==> src/rtl/fht_ctrl.sv <==
// Stage/address sequencer for a radix-4 FHT over four ping-ponged RAM banks.
// Optional macro FHT_BITREV_EN: stage-0 read addresses are bit-reversed (natural-order input).
module fht_ctrl #(
   parameter int A_BIT = 8,
   parameter int LAT   = 4
) (
   input  logic             iCLK,
   input  logic             iRESET,
   input  logic             iSTART,
   output logic             oST_ZERO,
   output logic             oST_LAST,
   output logic             o2ND_PART_SUBSEC,
   output logic [1:0]       oSECTOR,
   output logic [A_BIT-1:0] oADDR_RD_0,
   output logic [A_BIT-1:0] oADDR_RD_1,
   output logic [A_BIT-1:0] oADDR_RD_2,
   output logic [A_BIT-1:0] oADDR_RD_3,
   output logic [A_BIT-1:0] oADDR_WR_0,
   output logic [A_BIT-1:0] oADDR_WR_1,
   output logic [A_BIT-1:0] oADDR_WR_2,
   output logic [A_BIT-1:0] oADDR_WR_3,
   output logic [A_BIT-1:0] oADDR_COEF,
   output logic             oWE_A,
   output logic             oWE_B,
   output logic             oSOURCE_DATA,
   output logic             oSOURCE_CONT,
   output logic             oRDY
);

   localparam int BANK = 1 << A_BIT;
   localparam int S    = (A_BIT + 2) / 2;
   localparam int TLEN = BANK + LAT;
   localparam int TW   = $clog2(TLEN);
   localparam int SW   = (S > 1) ? $clog2(S) : 1;

   logic          busy_reg, busy_next;
   logic [SW-1:0] s_reg, s_next;
   logic [TW-1:0] t_reg, t_next;

   logic [A_BIT-1:0] t_lo, t_rev, rd_src, coef_next;
   logic             rd_win, we_win;
   int               sh;

   // Sequencer state: one stage is BANK+LAT cycles, stages never overlap.
   always_comb begin
      busy_next = busy_reg;
      s_next    = s_reg;
      t_next    = t_reg;
      if (!busy_reg) begin
         if (iSTART) begin
            busy_next = 1'b1;
            s_next    = '0;
            t_next    = '0;
         end
      end else if (t_reg == TW'(TLEN - 1)) begin
         t_next = '0;
         if (s_reg == SW'(S - 1)) begin
            busy_next = 1'b0;
            s_next    = '0;
         end else begin
            s_next = s_reg + SW'(1);
         end
      end else begin
         t_next = t_reg + TW'(1);
      end
   end

   assign t_lo = t_next[A_BIT-1:0];

   genvar gi;
   generate
      for (gi = 0; gi < A_BIT; gi++) begin : g_rev
         assign t_rev[gi] = t_lo[A_BIT-1-gi];
      end
   endgenerate

   // Outputs are registered from the next state so they line up with (s,t).
   always_comb begin
      rd_win = busy_next && (t_next < TW'(BANK));
      we_win = busy_next && (t_next >= TW'(LAT));
`ifdef FHT_BITREV_EN
      rd_src = (s_next == '0) ? t_rev : t_lo;
`else
      rd_src = t_lo;
`endif
      // Left shift truncated to A_BIT bits drops the bits above 4^s, giving the modulo for free.
      sh        = A_BIT - 2 * int'(s_next);
      coef_next = '0;
      if (rd_win) coef_next = t_lo << sh;
   end

   always_ff @(posedge iCLK) begin
      if (iRESET) begin
         busy_reg         <= 1'b0;
         s_reg            <= '0;
         t_reg            <= '0;
         oRDY             <= 1'b1;
         oSOURCE_CONT     <= 1'b0;
         oSOURCE_DATA     <= 1'b0;
         oST_ZERO         <= 1'b0;
         oST_LAST         <= 1'b0;
         oWE_A            <= 1'b0;
         oWE_B            <= 1'b0;
         oADDR_COEF       <= '0;
         oSECTOR          <= '0;
         o2ND_PART_SUBSEC <= 1'b0;
      end else begin
         busy_reg         <= busy_next;
         s_reg            <= s_next;
         t_reg            <= t_next;
         oRDY             <= !busy_next;
         oSOURCE_CONT     <= busy_next;
         oSOURCE_DATA     <= busy_next & s_next[0];
         oST_ZERO         <= busy_next && (s_next == '0);
         oST_LAST         <= busy_next && (s_next == SW'(S - 1));
         oWE_A            <= we_win & s_next[0];
         oWE_B            <= we_win & ~s_next[0];
         oADDR_COEF       <= coef_next;
         oSECTOR          <= coef_next[A_BIT-1:A_BIT-2];
         o2ND_PART_SUBSEC <= coef_next[A_BIT-1];
      end
   end

   // Per-bank read address register and LAT-deep write-address delay line.
   generate
      for (gi = 0; gi < 4; gi++) begin : g_bank
         logic [A_BIT-1:0] rd_reg;
         logic [A_BIT-1:0] pipe_reg [LAT];

         always_ff @(posedge iCLK) begin
            if (iRESET) begin
               rd_reg <= '0;
               for (int j = 0; j < LAT; j++) pipe_reg[j] <= '0;
            end else begin
               if (rd_win) rd_reg <= rd_src;
               pipe_reg[0] <= rd_reg;
               for (int j = 1; j < LAT; j++) pipe_reg[j] <= pipe_reg[j-1];
            end
         end
      end
   endgenerate

   assign oADDR_RD_0 = g_bank[0].rd_reg;
   assign oADDR_RD_1 = g_bank[1].rd_reg;
   assign oADDR_RD_2 = g_bank[2].rd_reg;
   assign oADDR_RD_3 = g_bank[3].rd_reg;
   assign oADDR_WR_0 = g_bank[0].pipe_reg[LAT-1];
   assign oADDR_WR_1 = g_bank[1].pipe_reg[LAT-1];
   assign oADDR_WR_2 = g_bank[2].pipe_reg[LAT-1];
   assign oADDR_WR_3 = g_bank[3].pipe_reg[LAT-1];

endmodule

==> config.mk <==
export PLATFORM = asap7
export DESIGN_NAME = fht_ctrl
export DESIGN_NICKNAME = d
export VERILOG_FILES = /design/src/rtl/fht_ctrl.sv
export SDC_FILE = /design/constraint.sdc
export NUM_CORES = 1
export LEC_CHECK = 0
export ABC_AREA = 1
export ABC_CLOCK_PERIOD_IN_PS = 450
export BUFFER_PORTS_ARGS = -buffer_cell BUFx2_ASAP7_75t_R
export CORE_UTILIZATION = 49
export CORNER = WC
export CTS_CLUSTER_DIAMETER = 50
export DETAILED_ROUTE_END_ITERATION = 6
export PLACE_DENSITY = 0.85
export SLEW_MARGIN = 20
export SYNTH_ARGS = -nofsm -noshare
export SYNTH_HDL_FRONTEND = slang
export SYNTH_SLANG_ARGS = --single-unit
==> constraint.sdc <==
# times in ps, capacitances in fF
create_clock -name iCLK -period 450 [get_ports iCLK]
set_input_delay 67.5 -clock iCLK [delete_from_list [all_inputs] [get_ports iCLK]]
set_output_delay 67.5 -clock iCLK [all_outputs]
set_load 10 [all_outputs]
Word level (Yosys, flattened, before mapping)
Memory sizes are Yosys's and may differ from the RTL's.
Index checks and enable logic that the tools add are counted.
{ "totals": {"out_inout_bits": 82, "input_bits": 3, "word_cells": 84, "memories": 4, "register_bits": 35, "ramBits": 128} }
{ "op_classes": {"eq_ne": 3, "mux": 30, "n_shift": 1, "reduce_logical": 7, "n_bitwise": 21, "n_lt_le_gt_ge": 2, "add_sub_neg": 3} }
{ "memory_table": {"columns": ["name", "depth", "word_bits", "read_ports", "rd_ports_with_merged_regs", "wr", "line", "text"], "rows": [
  ["g_bank[0].pipe_reg", 4, 8, 4, 0, 4, "128", "logic [A_BIT-1:0] pipe_reg [LAT];"],
  ["g_bank[1].pipe_reg", 4, 8, 4, 0, 4, "128", null],
  ["g_bank[2].pipe_reg", 4, 8, 4, 0, 4, "128", null],
  ["g_bank[3].pipe_reg", 4, 8, 4, 0, 4, "128", null]
]} }
{ "op_table": {"columns": ["operator", "count"], "rows": [
  ["$mux W8", 16],
  ["$shl A8 B32 Y8", 1],
  ["$mux W9", 3],
  ["$or A1 B1 Y1", 16],
  ["$mux W3", 4],
  ["$add A9 B1 Y9 const B", 1],
  ["$eq A9 B9 Y1 const B", 1],
  ["$ge A9 B3 Y1 const B", 1],
  ["$lt A9 B9 Y1 const B", 1],
  ["$mux W1", 7],
  ["$eq A3 B3 Y1 const B", 2],
  ["$sub A4 B4 Y5 const A", 1],
  ["$logic_and A1 B1 Y1", 4],
  ["$add A3 B1 Y3 const B", 1],
  ["$and A1 B1 Y1", 3],
  ["$logic_not A3 Y1", 1],
  ["$not A1 Y1", 2],
  ["$reduce_or A2 Y1", 1],
  ["$logic_not A1 Y1", 1]
]} }

Logic depth before layout (Yosys ltp)
Gate-level depths: netlist of the first run.
{ "logic_depth": {"ltp_word": 7, "mapped_depth": 11} }

Worst setup path before layout of the first run
OpenSTA, ideal clock, no wires.
{ "synth_path": {"kind": "reg-to-reg", "startpoint": "reg t_reg[2]", "endpoint": "reg oADDR_COEF[7]", "period_less_slack_ps": 470.6, "path_slack_ps": -20.6, "arrival_time_ps": 440.7, "stages_incl_launch_ff": 12, "path_cell_list": "DFFHQNx1 -> INVx2 -> NOR2x1 -> NAND2x1 -> NOR3x2 -> AOI21x1 -> AOI21x1 -> NAND2x2 -> NAND2x2 -> INVx3 -> OAI21x1 -> AOI21x1"} }
{ "synth_between": {"elab_chain_cells": 7, "elab_cells_between_ends": 15, "cone_classes": "2 x add/sub; 1 x order compare; 1 x eq/ne; 1 x shift; 7 x mux; 1 x bitwise; 2 x reduce/logical"} }
{ "synth_lines": {"columns": ["item", "line", "text"], "rows": [
  ["from (decl)", "38", "logic [TW-1:0] t_reg, t_next;"],
  ["from (signal assigned)", "110", "t_reg <= t_next;"],
  ["$add A9 B1 Y9 / $eq A9 B9 Y1 (equally long branches)", "64, 55", null],
  ["$mux W9", "55", "end else if (t_reg == TW'(TLEN - 1)) begin"],
  ["$mux W9", "49", "if (!busy_reg) begin"],
  ["$lt A9 B9 Y1", "79", "rd_win = busy_next && (t_next < TW'(BANK));"],
  ["$logic_and A1 B1 Y1", "79", null],
  ["$not A1 Y1 (no source line)", null, null],
  ["$reduce_or A2 Y1 (no source line)", null, null],
  ["to (signal assigned)", "118", "oADDR_COEF <= coef_next;"],
  ["to (decl)", "22", "output logic [A_BIT-1:0] oADDR_COEF,"]
]} }
Several ways; a longest one is shown, not always the timed one.
A chain may end at the register's enable or synchronous reset.

Worst setup path in the final report of the first run
{ "layout_path": {"startpoint": "reg t_reg[8]", "endpoint": "reg oADDR_COEF[4]"} }
Same word-level chain as after synthesis.

==> metrics list, run 1 <==
- Root Buffer Master: BUFx2_ASAP7_75t_R
* Post-layout min period: 467 ps
- Of the total power, the share spent switching nets is 28.7%.
- Timing would allow up to 2140 MHz.
* Power share of the sequential group: 47.7%
* Num CTS Buffers: 9
- The final reports fail on setup timing.
* Length of routed M4 wiring: 108 um
- Share of the clock period used by the worst path: 104%
- After detailed routing, the M3 layer carries 405 um of wire.
- VDD sags by at most 2.31 mV.
- The initial utilization of the core area, before any placement, comes to 51.2%.
- After Yosys synthesis, XOR and XNOR cells account for 1.02% of the synthesized area.
- The total area inside the core boundary comes to 91.9 um2.
- Yosys reg bits: 67
* Die Height: 11.8 um
- Summing all multi-input logic gate instances after layout gives 20.3 um2.
- Leading area contributor after synthesis: DFFHQNx1_ASAP7_75t_R
- The final layout contains 479 nets.
- By startpoint and endpoint, the worst setup path is classified as flip-flop to flip-flop.
- Of all nets on the critical path, the largest fanout is 5.
- After clock tree synthesis, the flow added hold-fix buffers numbering 0.
- The count of pins over their slew limit came to 0.
- Entering global routing, the biggest net connects 30 pins.
- TritonCTS clock tree: done
* Startpoint of the lowest-slack hold path: iRESET
* Per-cell via count in the routed design: 5.60
- Detailed routing inserted a total of 3,086 vias.
- The worst hold path was traced through 2 stages.
- For this design the total switching power over the nets is 0.0864 mW.
- Across every metal layer, demand over resource in global routing totals 7.61%.
* Router iterations before antenna repair: 3
- Crit Reg-Reg Endpoint: oADDR_COEF[4]
- The worst hold path terminates at g_bank[1].pipe_reg[0][6].
- The H-tree generated during clock tree synthesis spans 3 levels.
* Synthesized area: 47.0 um2
- Hold Worst Slack: 13.7 ps
- In this run the deepest clock path goes through 2 buffers.
- The share of synthesized area in the top cell type comes to 41.6%.
- By area the synthesized netlist is led by DFFHQNx1_ASAP7_75t_R 42%, NOR2x1_ASAP7_75t_R 11%, BUFx2_ASAP7_75t_R 8.8%, INVx1_ASAP7_75t_R 5.3%, AOI21x1_ASAP7_75t_R 5.0%.
- The routed design has 848 um of wire.
- Per report_power, the clock group accounts for 37.4% of the total.
* Static leakage: 849 nW
- Leaving out fill and tap cells, the most frequent cell in the layout is BUFx2_ASAP7_75t_R.
- The area growth from synthesis to layout is 24.0%.
* Via count of the first global-routing pass: 3,021
- Compound-Gate Fraction of Synth Area: 14.1%
* GPL Wtd Cong: 0.539
- In the layout the commonest cells are 136 x BUFx2_ASAP7_75t_R, 67 x DFFHQNx1_ASAP7_75t_R, 57 x NOR2x1_ASAP7_75t_R.
* # IOs: 85
- Crit path capture type: flip-flop
- In this run the power density over the cells is 5160 nW/um2.
* Yosys warning count: 1
* Placed wire-length estimate: 655 um
* Combinational family with the most area after synthesis: simple AND/OR/NAND/NOR gates
- Depth of the most critical reg-to-reg path: 9
- Registers take 19.5 um2.
* Final Total Pwr: 0.301 mW
- Setup violations remaining at the end of the flow were counted as 15.
- In this run the remaining antenna-violating nets after routing total 0.
* Share of final-layout standard cells stronger than drive strength 1: 43.5%
* Clock-pin slew reported for the worst setup and hold paths after clock tree synthesis: 58 ps
* FP Rows: 35
* Worst Skew: 9.38 ps
* Total grt overflow: 0
- Number of fill cells in the layout: 438
- Status: finished with violations
- The first global-routing pass estimated 1.36 mm of wire.
- The first routing iteration left 27 violations.
- Critical Path AT: 540 ps
* Number of remaining DRC errors: 0
- After detailed routing, the average wire length per cell comes to 1.54 um.
* Width of the chip: 11.8 um
* Mapped Cells: 378
* Clock latency at the later pin of the worst-skew pair: 97 ps
- The path class of the tightest hold or removal check is primary input to flip-flop.
- Number of sinks driven by the clock tree: 67
* Transition time of the tightest slew-check pin: 113 ps
- Cell internal power was estimated by the tool at 0.214 mW.
- The detailed router used layers up to and including M5.
- Post-synthesis simple-gate area fraction: 27.5%
- For this run, the register share of the synthesized area comes to 41.6%.
- Across the run, the number of max-cap violations was 0.
* Worst-case headroom to the max-slew limit: 64.6%
* Unrepaired setup endpoints after global routing: yes
- Number of diodes: 0
- Across all register-to-register paths, the minimum setup slack is -17 ps.
- The worst setup path is launched from a flip-flop.
* Library cells used by synthesis: 30
- Endpoint required time on the critical path: 523 ps
- Port buffering added 84 buffers.
- Post-route worst setup slack: -16.8 ps
* Share of total power in combinational logic: 14.9%
- For this block, wires on M2 add up to 305 um.
- In this run the critical register-to-register path is launched from t_reg[8].
- Number of endpoints with negative hold slack in the final report: 0
- In this run the mean area of a mapped cell was 0.124 um2.
- After Yosys synthesis, full adders, half adders and majority gates account for 0% of the synthesized area.
- When the netlist entered floorplanning its net count stood at 381.
- Largest register FFs: 32
* Die area: 139 um2
==> cell usage after synthesis (all sizes together) <==
cell and number:
AOI22 1, NAND2 27, BUF 59, OA22 2, AND3 14, OAI21 12, OA21 9, XOR2 3
AND4 1, INV 63, NOR3 6, AND2 9, NAND3 5, AND5 2, OAI22 2, OR3 3
AOI21 20, DFFHQN 67, AO21 12, NOR2 60, AOI211 1
==> final cells by class <==
class	instances	area share, %
clock buffer	14	3.13
clock inverter	2	0.375
inverter	63	5.20
multi-input combinational	189	34.9
sequential	67	33.5
tap	70	3.50
timing repair buffer	146	19.4
==> timing repair <==
action                                  CTS  global route
setup buffers                            10             7
pin swaps                                16            15
endpoints found under the setup margin   15            19
gates resized for setup                  10             4
endpoints found under the hold margin     0             0
==> cell families after synthesis <==
logic type                after synthesis
AOI/OAI and AO/OA                      59
xor gates and xnor gates                3
buffers and inverters                 122
DFF                                    67
and+or+nand+nor                       127
==> through the flow <==
step | utilization [%] | TNS, ps | std cells | setup WS, ps | cell area (um2)
final | 63.5 | -161 | 551 | -16.8 | 58.3
after global routing | 63.5 | -346 | 551 | -28.9 | 58.3
after CTS | 62.4 | -70.0 | 542 | -12.0 | 57.3
after detailed placement | 59.0 | -198 | 516 | -26.3 | 54.2
after global placement | 59.0 | -129 | 516 | -19.6 | 54.2
after floorplan | - | -81.1 | 378 | -20.4 | 47.1
==> worst max-delay path, stage by stage, from the launching register on <==
cell,delay [ps]
DFFHQNx1_ASAP7_75t_R,111
INVx3_ASAP7_75t_R,23
NAND2x1_ASAP7_75t_R,21
NOR2x1_ASAP7_75t_R,32
NAND3x2_ASAP7_75t_R,51
AOI21x1_ASAP7_75t_R,24
AOI21x1_ASAP7_75t_R,60
OAI21x1_ASAP7_75t_R,42
OR3x1_ASAP7_75t_R,56
AOI21x1_ASAP7_75t_R,19
==> how the worst max path moves through the flow <==
| stage | from | end | slack (ps) |
|---|---|---|---|
| global placement | t_reg[8] | oADDR_RD_1[1] | -20 |
| finish | t_reg[8] | oADDR_COEF[4] | -17 |
| detailed placement | t_reg[8] | oADDR_RD_1[6] | -26 |
| floorplan | t_reg[2] | oADDR_COEF[7] | -20 |
| global route | t_reg[2] | oADDR_COEF[7] | -29 |
| CTS | t_reg[2] | oADDR_COEF[7] | -12 |
==> power by group through the flow <==
stage	clock (mW)	combinational (mW)	sequential [mW]
final	0.113	0.0448	0.144
after global placement	0	0.0431	0.150
after detailed placement	0	0.0433	0.150
after global routing	0.118	0.0462	0.144
after floorplan	0	0.0385	0.150
after CTS	0.113	0.0438	0.144
==> routing by layer <==
layer	GRT usage, %	vias to the layer above
M6	0	0
M5	1.87	0
M2	16.0	1570
M4	3.40	34
M3	15.8	175
M1	-	1307
M7	0	-
No activity file was read; power rests on OpenSTA's default activity.
==> inputs of run 2 (changes only) <==
--- a/config.mk
+++ b/config.mk
@@ -5,14 +5,14 @@
 export SDC_FILE = /design/constraint.sdc
 export NUM_CORES = 1
 export LEC_CHECK = 0
-export ABC_AREA = 1
+export ABC_AREA = 0
 export ABC_CLOCK_PERIOD_IN_PS = 450
 export BUFFER_PORTS_ARGS = -buffer_cell BUFx2_ASAP7_75t_R
 export CORE_UTILIZATION = 49
 export CORNER = WC
 export CTS_CLUSTER_DIAMETER = 50
 export DETAILED_ROUTE_END_ITERATION = 6
-export PLACE_DENSITY = 0.85
+export PLACE_DENSITY = 0.86
 export SLEW_MARGIN = 20
 export SYNTH_ARGS = -nofsm -noshare
 export SYNTH_HDL_FRONTEND = slang
==> run 2 against run 1 <==
  * The run still ends with setup timing unresolved
  * Clock skew increased by 1.1 ps
  * Global-route usage fell by 0.19 points
  * Cell count down 9.8%
  * Sequential power barely moved
  * Synthesized cell count shrank 6.9%
  * Area after synthesis decreased by 6.6%
  * Die area down 5.5%
  * Critical path type unchanged
==> metrics list, run 2 <==
- The number of remaining DRC errors was 0 (unchanged).
- Number of endpoints with negative hold slack in the final report: 0 (unchanged)
* # Max-Cap Violations: 0 (unchanged)
- The clock tree from TritonCTS is done (unchanged).
- Total wire length after detailed routing: 776 um (was 848 um)
- P per Cell Area: 6200 nW/um2 (was 5160 nW/um2)
- The maximum number of pins on one net before global-route repair was 34 (was 30).
- Violations in the final reports: setup timing (unchanged)
- Top_reg_cell synth: DFFHQNx1_ASAP7_75t_R (unchanged)
* Fmax: 2010 MHz (was 2140 MHz)
- The number of top-level pins was 85 (unchanged).
- The post-synthesis to final-layout area growth is 21.9% (was 24.0%).
* Number of diodes: 0 (unchanged)
- The proportion of netlist area held by the largest area contributor is 44.5% (was 41.6%).
- The startpoint-to-endpoint class of the critical path is flip-flop to flip-flop (unchanged).
- Yosys reg bits: 67 (unchanged)
* Die Height: 11.5 um (was 11.8 um)
* VDD IR-drop max: 2.32 mV (was 2.31 mV)
* Initial DRC count: 74 (was 27)
- The post-route worst setup slack was -46.7 ps (was -16.8 ps).
- Starting density of the core: 50.9% (was 51.2%)
* Die area: 131 um2 (was 139 um2)
- Vias after detailed routing: 2,960 (was 3,086)
- Worst-case headroom to the max-slew limit: 41.4% (was 64.6%)
* Ys async rst share: 0% (unchanged)
* Number of placed instances with taps included: 475 (was 516)
- Critical path cell sequence: OR4x1 -> OR5x1 -> XNOR2x1 -> OA21x2 -> OA31x2 -> AOI211x1 -> BUFx3 -> AND3x1 (was INVx3 -> NAND2x1 -> NOR2x1 -> NAND3x2 -> AOI21x1 -> AOI21x1 -> OAI21x1 -> OR3x1 -> AOI21x1).
- Root Buffer Master: BUFx2_ASAP7_75t_R (unchanged)
- The last weighted congestion value of the routability-driven placer is 0.507 (was 0.539).
- The number of buffers on the longest clock path is 2 (unchanged).
- The CTS H-tree depth came to 3 (unchanged).
* Syn_nets: 355 (was 381)
- Highest-delay cell along the critical path: DFFHQNx1_ASAP7_75t_R (unchanged)
- The largest stage delay on the critical path is 106 ps (was 111 ps).
* Status: finished with violations (unchanged)
- Total grt overflow: 0 (unchanged)
- CP Buf/Inv Count: 1 (unchanged)
* Router iterations before antenna repair: 4 (was 3)
- Utilization after layout: 62.0% (was 63.5%)
* Final net count: 427 (was 479)
- The internal portion of total power was 0.241 mW (was 0.214 mW).
- Via count of the first global-routing pass: 2,888 (was 3,021)
- The portion of total power attributed to sequential cells was 43.9% (was 47.7%).
- Average cell area after synthesis: 0.125 um2 (was 0.124 um2)
- Worst Skew: 10.5 ps (was 9.38 ps)
* FP Rows: 34 (was 35)
- Static leakage: 786 nW (was 849 nW)
* Final setup violation count: 21 (was 15)
- Number of sinks driven by the clock tree: 67 (unchanged)
* Critical Path AT: 568 ps (was 540 ps)
- The synthesized area is 43.9 um2 (was 47.0 um2).
* Family with the most delay on the worst path: simple AND/OR/NAND/NOR gates (unchanged)
- The element type at the critical path start is a flip-flop (unchanged).
- Post-layout min period: 497 ps (was 467 ps)
- Portion of the post-synthesis area used by sequential elements: 44.5% (was 41.6%)
- Clock latency at the later pin of the worst-skew pair: 95 ps (was 97 ps)
- The number of buffers added on ports was 84 (unchanged).
* Most used standard cells in the synthesized netlist: 67 x BUFx2_ASAP7_75t_R, 67 x DFFHQNx1_ASAP7_75t_R, 46 x INVx1_ASAP7_75t_R (was 67 x DFFHQNx1_ASAP7_75t_R, 57 x BUFx2_ASAP7_75t_R, 57 x INVx1_ASAP7_75t_R, 57 x NOR2x1_ASAP7_75t_R, 25 x NAND2x1_ASAP7_75t_R)
- Mapped Cells: 352 (was 378)
- Switching pwr: 0.0903 mW (was 0.0864 mW)
- Share of total power in combinational logic: 15.2% (was 14.9%)
- Slew Viols, Final: 0 (unchanged)
- The global-route wire length before repair came to 1.28 mm (was 1.36 mm).
- The number of routed nets with antenna violations came to 0 (unchanged).
* Endpoint required time on the critical path: 522 ps (was 523 ps)
- Transition time of the tightest slew-check pin: 187 ps (was 113 ps)
- Global Route Usage Sum: 7.43% (was 7.61%)
* Num CTS Buffers: 9 (unchanged)
* Unrepaired setup endpoints after global routing: yes (unchanged)
- The width of the die is 11.5 um (was 11.8 um).
- The number of flip-flops under the largest register name was 32 (unchanged).
- Yosys warning count: 1 (unchanged)
- The minimum hold slack is 7.89 ps (was 13.7 ps).
- The switching power share of the total came to 27.2% (was 28.7%).
- The overall power consumption was 0.332 mW (was 0.301 mW).
- The share of post-route cells with drive strength above 1 is 46.9% (was 43.5%).
* Share of the clock period used by the worst path: 110% (was 104%)
* Placed wire-length estimate: 600 um (was 655 um)
- Top library cells by usage in the layout, fill and taps aside: 125 x BUFx2_ASAP7_75t_R, 67 x DFFHQNx1_ASAP7_75t_R, 46 x INVx1_ASAP7_75t_R (was 136 x BUFx2_ASAP7_75t_R, 67 x DFFHQNx1_ASAP7_75t_R, 57 x NOR2x1_ASAP7_75t_R).
- The part of the power in the clock network came to 40.9% (was 37.4%).
- Clock-pin slew reported for the worst setup and hold paths after clock tree synthesis: 58 ps (about the same)
* Crit path capture type: flip-flop (unchanged)
* Top cells by area in the synthesized netlist: DFFHQNx1_ASAP7_75t_R 45%, BUFx2_ASAP7_75t_R 11%, NOR2x1_ASAP7_75t_R 8.0%, INVx1_ASAP7_75t_R 4.6%, NAND2x1_ASAP7_75t_R 3.6% (was DFFHQNx1_ASAP7_75t_R 42%, NOR2x1_ASAP7_75t_R 11%, BUFx2_ASAP7_75t_R 8.8%, INVx1_ASAP7_75t_R 5.3%, AOI21x1_ASAP7_75t_R 5.0%)
* Largest fanout of any net on the critical path: 4 (was 5)
- Library cells used by synthesis: 31 (was 30)
- Non-filler instance count after layout: 497 (was 551)
* Per-cell via count in the routed design: 5.96 (was 5.60)
- Leading area contributor after synthesis: DFFHQNx1_ASAP7_75t_R (unchanged)
* DP Worst Slack: -46.5 ps (was -26.3 ps)
- DR WL/cell: 1.56 um (was 1.54 um)
* Most common cell after layout, fill and taps aside: BUFx2_ASAP7_75t_R (unchanged)
- Placeable Area: 86.3 um2 (was 91.9 um2)
- Min-Delay Path Class: primary input to flip-flop (unchanged)
[run 2: cell types whose count changed in the layout (fill, tap and decap cells not counted), sizes merged, moves of 5 or more]
cell,before,now
OAI21,12,7
AOI21,20,3
NAND2,27,18
INV,65,47
NOR3,6,1
OA211,0,11
BUF,160,149
NOR2,60,40
[run 2: cell type report]
type / count / area (um2)
Fill cell: 398 / 32.7
Sequential cell: 67 / 19.5
Multi-Input combinational cell: 166 / 17.2
Timing Repair Buffer: 134 / 10.2
Clock buffer: 15 / 2.45
Inverter: 46 / 2.01
Tap cell: 68 / 1.98
Clock inverter: 1 / 0.117
[run 2: kinds of logic after synthesis]
logic type             count (synthesis)  share of synthesized area, %
XOR/XNOR                               4                          1.50
AO/OA/AOI/OAI                         52                          13.4
AND/OR/NAND/NOR                      110                          23.4
flip-flops                            67                          44.5
buffers and inverters                119                          17.2
[run 2: path summary, 6_finish.rpt]
path | startpoint | end | slack (ps) | cells after the start
setup / recovery | t_reg[0] | oADDR_COEF[0] | -47 | 8
hold / removal | iRESET | t_reg[8] | 8 | 2
hold reg to reg | g_bank[1].pipe_reg[0][6] | g_bank[1].pipe_reg[1][6] | 62 | 1
setup reg to reg | t_reg[0] | oADDR_COEF[0] | -47 | 8
[run 2: metrics by stage]
step                instance area (um2)  setup TNS (ps)
finish                             53.5            -790
CTS                                53.2            -701
detailed placement                 50.1            -843
global placement                   50.1            -707
global route                       53.5           -1017
floorplan                          44.1           -1230
[run 2: per-layer routing]
layer,vias to the layer above,wire [um],GRT usage (%)
M1,1208,-,-
M2,1490,274,15.2
M3,209,385,15.4
M4,51,82,3.01
M5,2,34,2.61
M6,0,0,0
M7,-,0,0
[run 2: power by group through the flow]
stage	Combinational [mW]	Sequential [mW]	Clock [mW]
2_1_floorplan	0.0462	0.151	0
3_3_place_gp	0.0499	0.152	0
3_5_place_dp	0.0503	0.152	0
4_1_cts	0.0505	0.146	0.137
5_1_grt	0.0520	0.146	0.141
6_report	0.0504	0.146	0.136
[run 2: what timing repair did]
action                                  4_1_cts  5_1_grt
pin swaps                                     4        5
gates cloned                                  0        0
hold buffers                                  0        0
resized for setup                             5       11
setup buffers                                 5        2
endpoints found under the setup margin       22       24
==> inputs of run 3 (changes only) <==
--- a/config.mk
+++ b/config.mk
@@ -5,14 +5,14 @@
 export SDC_FILE = /design/constraint.sdc
 export NUM_CORES = 1
 export LEC_CHECK = 0
-export ABC_AREA = 0
+export ABC_AREA = 1
 export ABC_CLOCK_PERIOD_IN_PS = 450
 export BUFFER_PORTS_ARGS = -buffer_cell BUFx2_ASAP7_75t_R
-export CORE_UTILIZATION = 49
+export CORE_UTILIZATION = 45
 export CORNER = WC
 export CTS_CLUSTER_DIAMETER = 50
 export DETAILED_ROUTE_END_ITERATION = 6
-export PLACE_DENSITY = 0.86
+export PLACE_DENSITY = 0.8
 export SLEW_MARGIN = 20
 export SYNTH_ARGS = -nofsm -noshare
 export SYNTH_HDL_FRONTEND = slang
==> run 3 against run 2 <==
  * Cell area up 10%
  * The flow still finishes with violations (setup timing)
  * Cell count up 13%
  * Hold slack better by 2.2 ps
==> metrics list, run 3 (synthesized netlist as in run 1, its figures left out) <==
* Status: finished with violations (unchanged)
- Violations in the final reports: setup timing (unchanged)
- The width of the die came to 12.2 um (was 11.5 um).
- The net total in the final layout is 488 (was 427).
- Wire length of the first global-routing pass: 1.35 mm (was 1.28 mm)
* Slew Viols, Final: 0 (unchanged)
* Utilization after layout: 58.1% (was 62.0%)
* Transition time of the tightest slew-check pin: 145 ps (was 187 ps)
* Share of final-layout standard cells stronger than drive strength 1: 44.7% (was 46.9%)
* Post-layout min period: 475 ps (was 497 ps)
* P per Cell Area: 4570 nW/um2 (was 6200 nW/um2)
- The CTS H-tree depth was 3 (unchanged).
- The internal portion of total power is 0.183 mW (was 0.241 mW).
- Num CTS Buffers: 9 (unchanged)
- Most common cell after layout, fill and taps aside: BUFx2_ASAP7_75t_R (unchanged)
- The number of setup violations in the final report was 17 (was 21).
* Switching power as a share of total power: 31.6% (was 27.2%)
- The maximum number of pins on one net before global-route repair was 19 (was 34).
- The worst-skew pair later-pin latency is 97 ps (was 95 ps).
* Launch point of the worst reg-to-reg path: t_reg[3] (was t_reg[0])
- The diode insertion count for antenna repair came to 0 (unchanged).
* Root Buffer Master: BUFx2_ASAP7_75t_R (unchanged)
- Total wire length after detailed routing: 855 um (was 776 um)
* Final Total Pwr: 0.269 mW (was 0.332 mW)
* Largest register FFs: 32 (unchanged)
- Number of fill cells in the layout: 492 (was 398)
- The leakage power figure was 867 nW (was 786 nW).
* Global Route Usage Sum: 6.98% (was 7.43%)
* Number of remaining DRC errors: 0 (unchanged)
* Via count of the first global-routing pass: 3,124 (was 2,888)
* GPL Wtd Cong: 0.548 (was 0.507)
* Post-route worst setup slack: -25.1 ps (was -46.7 ps)
* Vias after detailed routing: 3,160 (was 2,960)
- VDD IR-drop max: 2.45 mV (was 2.32 mV)
- Crit path capture type: flip-flop (unchanged)
* DR WL/cell: 1.52 um (was 1.56 um)
* Share of the clock period used by the worst path: 106% (was 110%)
- Top library cells by usage in the layout, fill and taps aside: 131 x BUFx2_ASAP7_75t_R, 67 x DFFHQNx1_ASAP7_75t_R, 56 x INVx1_ASAP7_75t_R (was 125 x BUFx2_ASAP7_75t_R, 67 x DFFHQNx1_ASAP7_75t_R, 46 x INVx1_ASAP7_75t_R).
- # Max-Cap Violations: 0 (unchanged)
* Non-filler instance count after layout: 564 (was 497)
- TritonCTS clock tree: done (unchanged)
- The part of the power in combinational logic was 16.5% (was 15.2%).
- The half-perimeter wire length of the detailed placement result is 659 um (was 600 um).
- Clock group share of total power: 30.2% (was 40.9%)
- Per-cell via count in the routed design: 5.60 (was 5.96)
* Die area: 149 um2 (was 131 um2)
- Min-Delay Path Class: primary input to flip-flop (unchanged)
- Number of endpoints with negative hold slack in the final report: 0 (unchanged)
- The clock net sink count was 67 (unchanged).
* Total grt overflow: 0 (unchanged)
- Startpoint of the lowest-slack hold path: iRESET (unchanged)
- Switching pwr: 0.0851 mW (was 0.0903 mW)
- The area occupied by registers is 19.5 um2 (unchanged).
* Endpoint required time on the critical path: 526 ps (was 522 ps)
- Routed wl M3: 411 um (was 385 um)
* Placeable Area: 101 um2 (was 86.3 um2)
- The number of placed cells counting well taps is 517 (was 475).
- Critical path origin: t_reg[3] (was t_reg[0])
- Critical path type: flip-flop to flip-flop (unchanged)
- Worst Skew: 10.2 ps (was 10.5 ps)
* Count of buffers from port buffering: 84 (unchanged)
* Maximum buffer depth of the clock tree: 2 (unchanged)
- Crit path launch type: flip-flop (unchanged)
- Worst-case headroom to the max-slew limit: 54.7% (was 41.4%)
- The post-CTS clock slew at the launch and capture registers of the worst setup and hold paths was 56 ps (was 58 ps).
- The number of routed nets with antenna violations is 0 (unchanged).
* Critical Path AT: 551 ps (was 568 ps)
* Largest fanout of any net on the critical path: 5 (was 4)
- Die Height: 12.2 um (was 11.5 um)
- The number of placement rows was 37 (was 34).
- M2 wire length: 306 um (was 274 um)
- Length of routed M4 wiring: 107 um (was 82 um)
- The detailed router's first-iteration violation count came to 55 (was 74).
- The area taken by multi-input logic gates came to 20.7 um2 (was 17.2 um2).
* Starting density of the core: 46.3% (was 50.9%)
- The count of hold-fix buffers inserted at cts was 0 (unchanged).
* Power share of the sequential group: 53.3% (was 43.9%)
* Synthesis-to-finish area growth: 25.3% (was 21.9%)
- Fmax: 2100 MHz (was 2010 MHz)
- Unrepaired setup endpoints after global routing: yes (unchanged)
* # IOs: 85 (unchanged)
- The first-pass iteration count of the detailed router is 5 (was 4).
run 3: changes by cell type in the layout (fill, tap and decap cells not counted), moves of 6 or more:
cell | previous run | this run
AOI21x1_ASAP7_75t_R | 3 | 20
BUFx2_ASAP7_75t_R | 125 | 131
BUFx3_ASAP7_75t_R | 15 | 26
INVx1_ASAP7_75t_R | 46 | 56
INVx3_ASAP7_75t_R | 0 | 6
NOR2x1_ASAP7_75t_R | 40 | 55
OA211x2_ASAP7_75t_R | 11 | 0
run 3: worst paths after layout:
path                                   end  slack [ps]  depth (start not counted)
hold reg to reg   g_bank[1].pipe_reg[1][5]          62                          1
setup / recovery             oADDR_RD_1[5]         -25                         10
hold / removal                    s_reg[0]          10                          2
setup reg to reg             oADDR_RD_1[5]         -25                         10
run 3: final cells by class:
type	count	share of cell area (%)
multi-input cells	190	35.2
flip-flops and latches	67	33.2
repair buffers	154	20.5
inverters	63	5.13
well taps	74	3.66
clock buffers	11	1.66
clock inverters	5	0.718
run 3: worst max-delay path, cell delays in order (launching register included):
cell and delay (ps):
DFFHQNx1_ASAP7_75t_R 112, NAND2x1_ASAP7_75t_R 37, NOR2x1_ASAP7_75t_R 37, NAND3x2_ASAP7_75t_R 38, BUFx2_ASAP7_75t_R 39, AND2x4_ASAP7_75t_R 28, OAI21x1_ASAP7_75t_R 24, BUFx2_ASAP7_75t_R 40
NAND2x2_ASAP7_75t_R 27, AO21x1_ASAP7_75t_R 36, OA21x2_ASAP7_75t_R 32
run 3: timing repair:
item                                    4_1_cts  5_1_grt
cloned                                        0        1
setup buffers                                20       11
resized for setup                            13       14
pin swaps                                    27       16
endpoints found under the setup margin       16       20
run 3: power by group through the flow:
stage / clock, mW / sequential (mW) / combinational [mW]
2_1_floorplan: 0 / 0.150 / 0.0385
3_3_place_gp: 0 / 0.150 / 0.0431
3_5_place_dp: 0 / 0.150 / 0.0434
4_1_cts: 0.0830 / 0.144 / 0.0440
5_1_grt: 0.0867 / 0.144 / 0.0457
6_report: 0.0813 / 0.144 / 0.0443
run 3: metal layers:
layer  track usage, %  up-vias  part of all wire (%)
M7                  0        -                     0
M1                  -     1326                     -
M3               14.0      184                    48
M2               14.2     1619                    36
M4               3.53       31                    13
M6                  0        0                     0
M5               2.40        0                   3.4
run 3: through the flow:
step	hold WS (ps)	instance area, um2	setup slack [ps]	TNS [ps]
detailed placement	72.1	53.9	-22.7	-211
global placement	71.8	53.9	-14.0	-126
CTS	6.11	57.5	-16.9	-170
global route	3.11	58.9	-37.8	-566
floorplan	71.7	47.1	-20.4	-81.1
finish	10.1	58.9	-25.1	-304
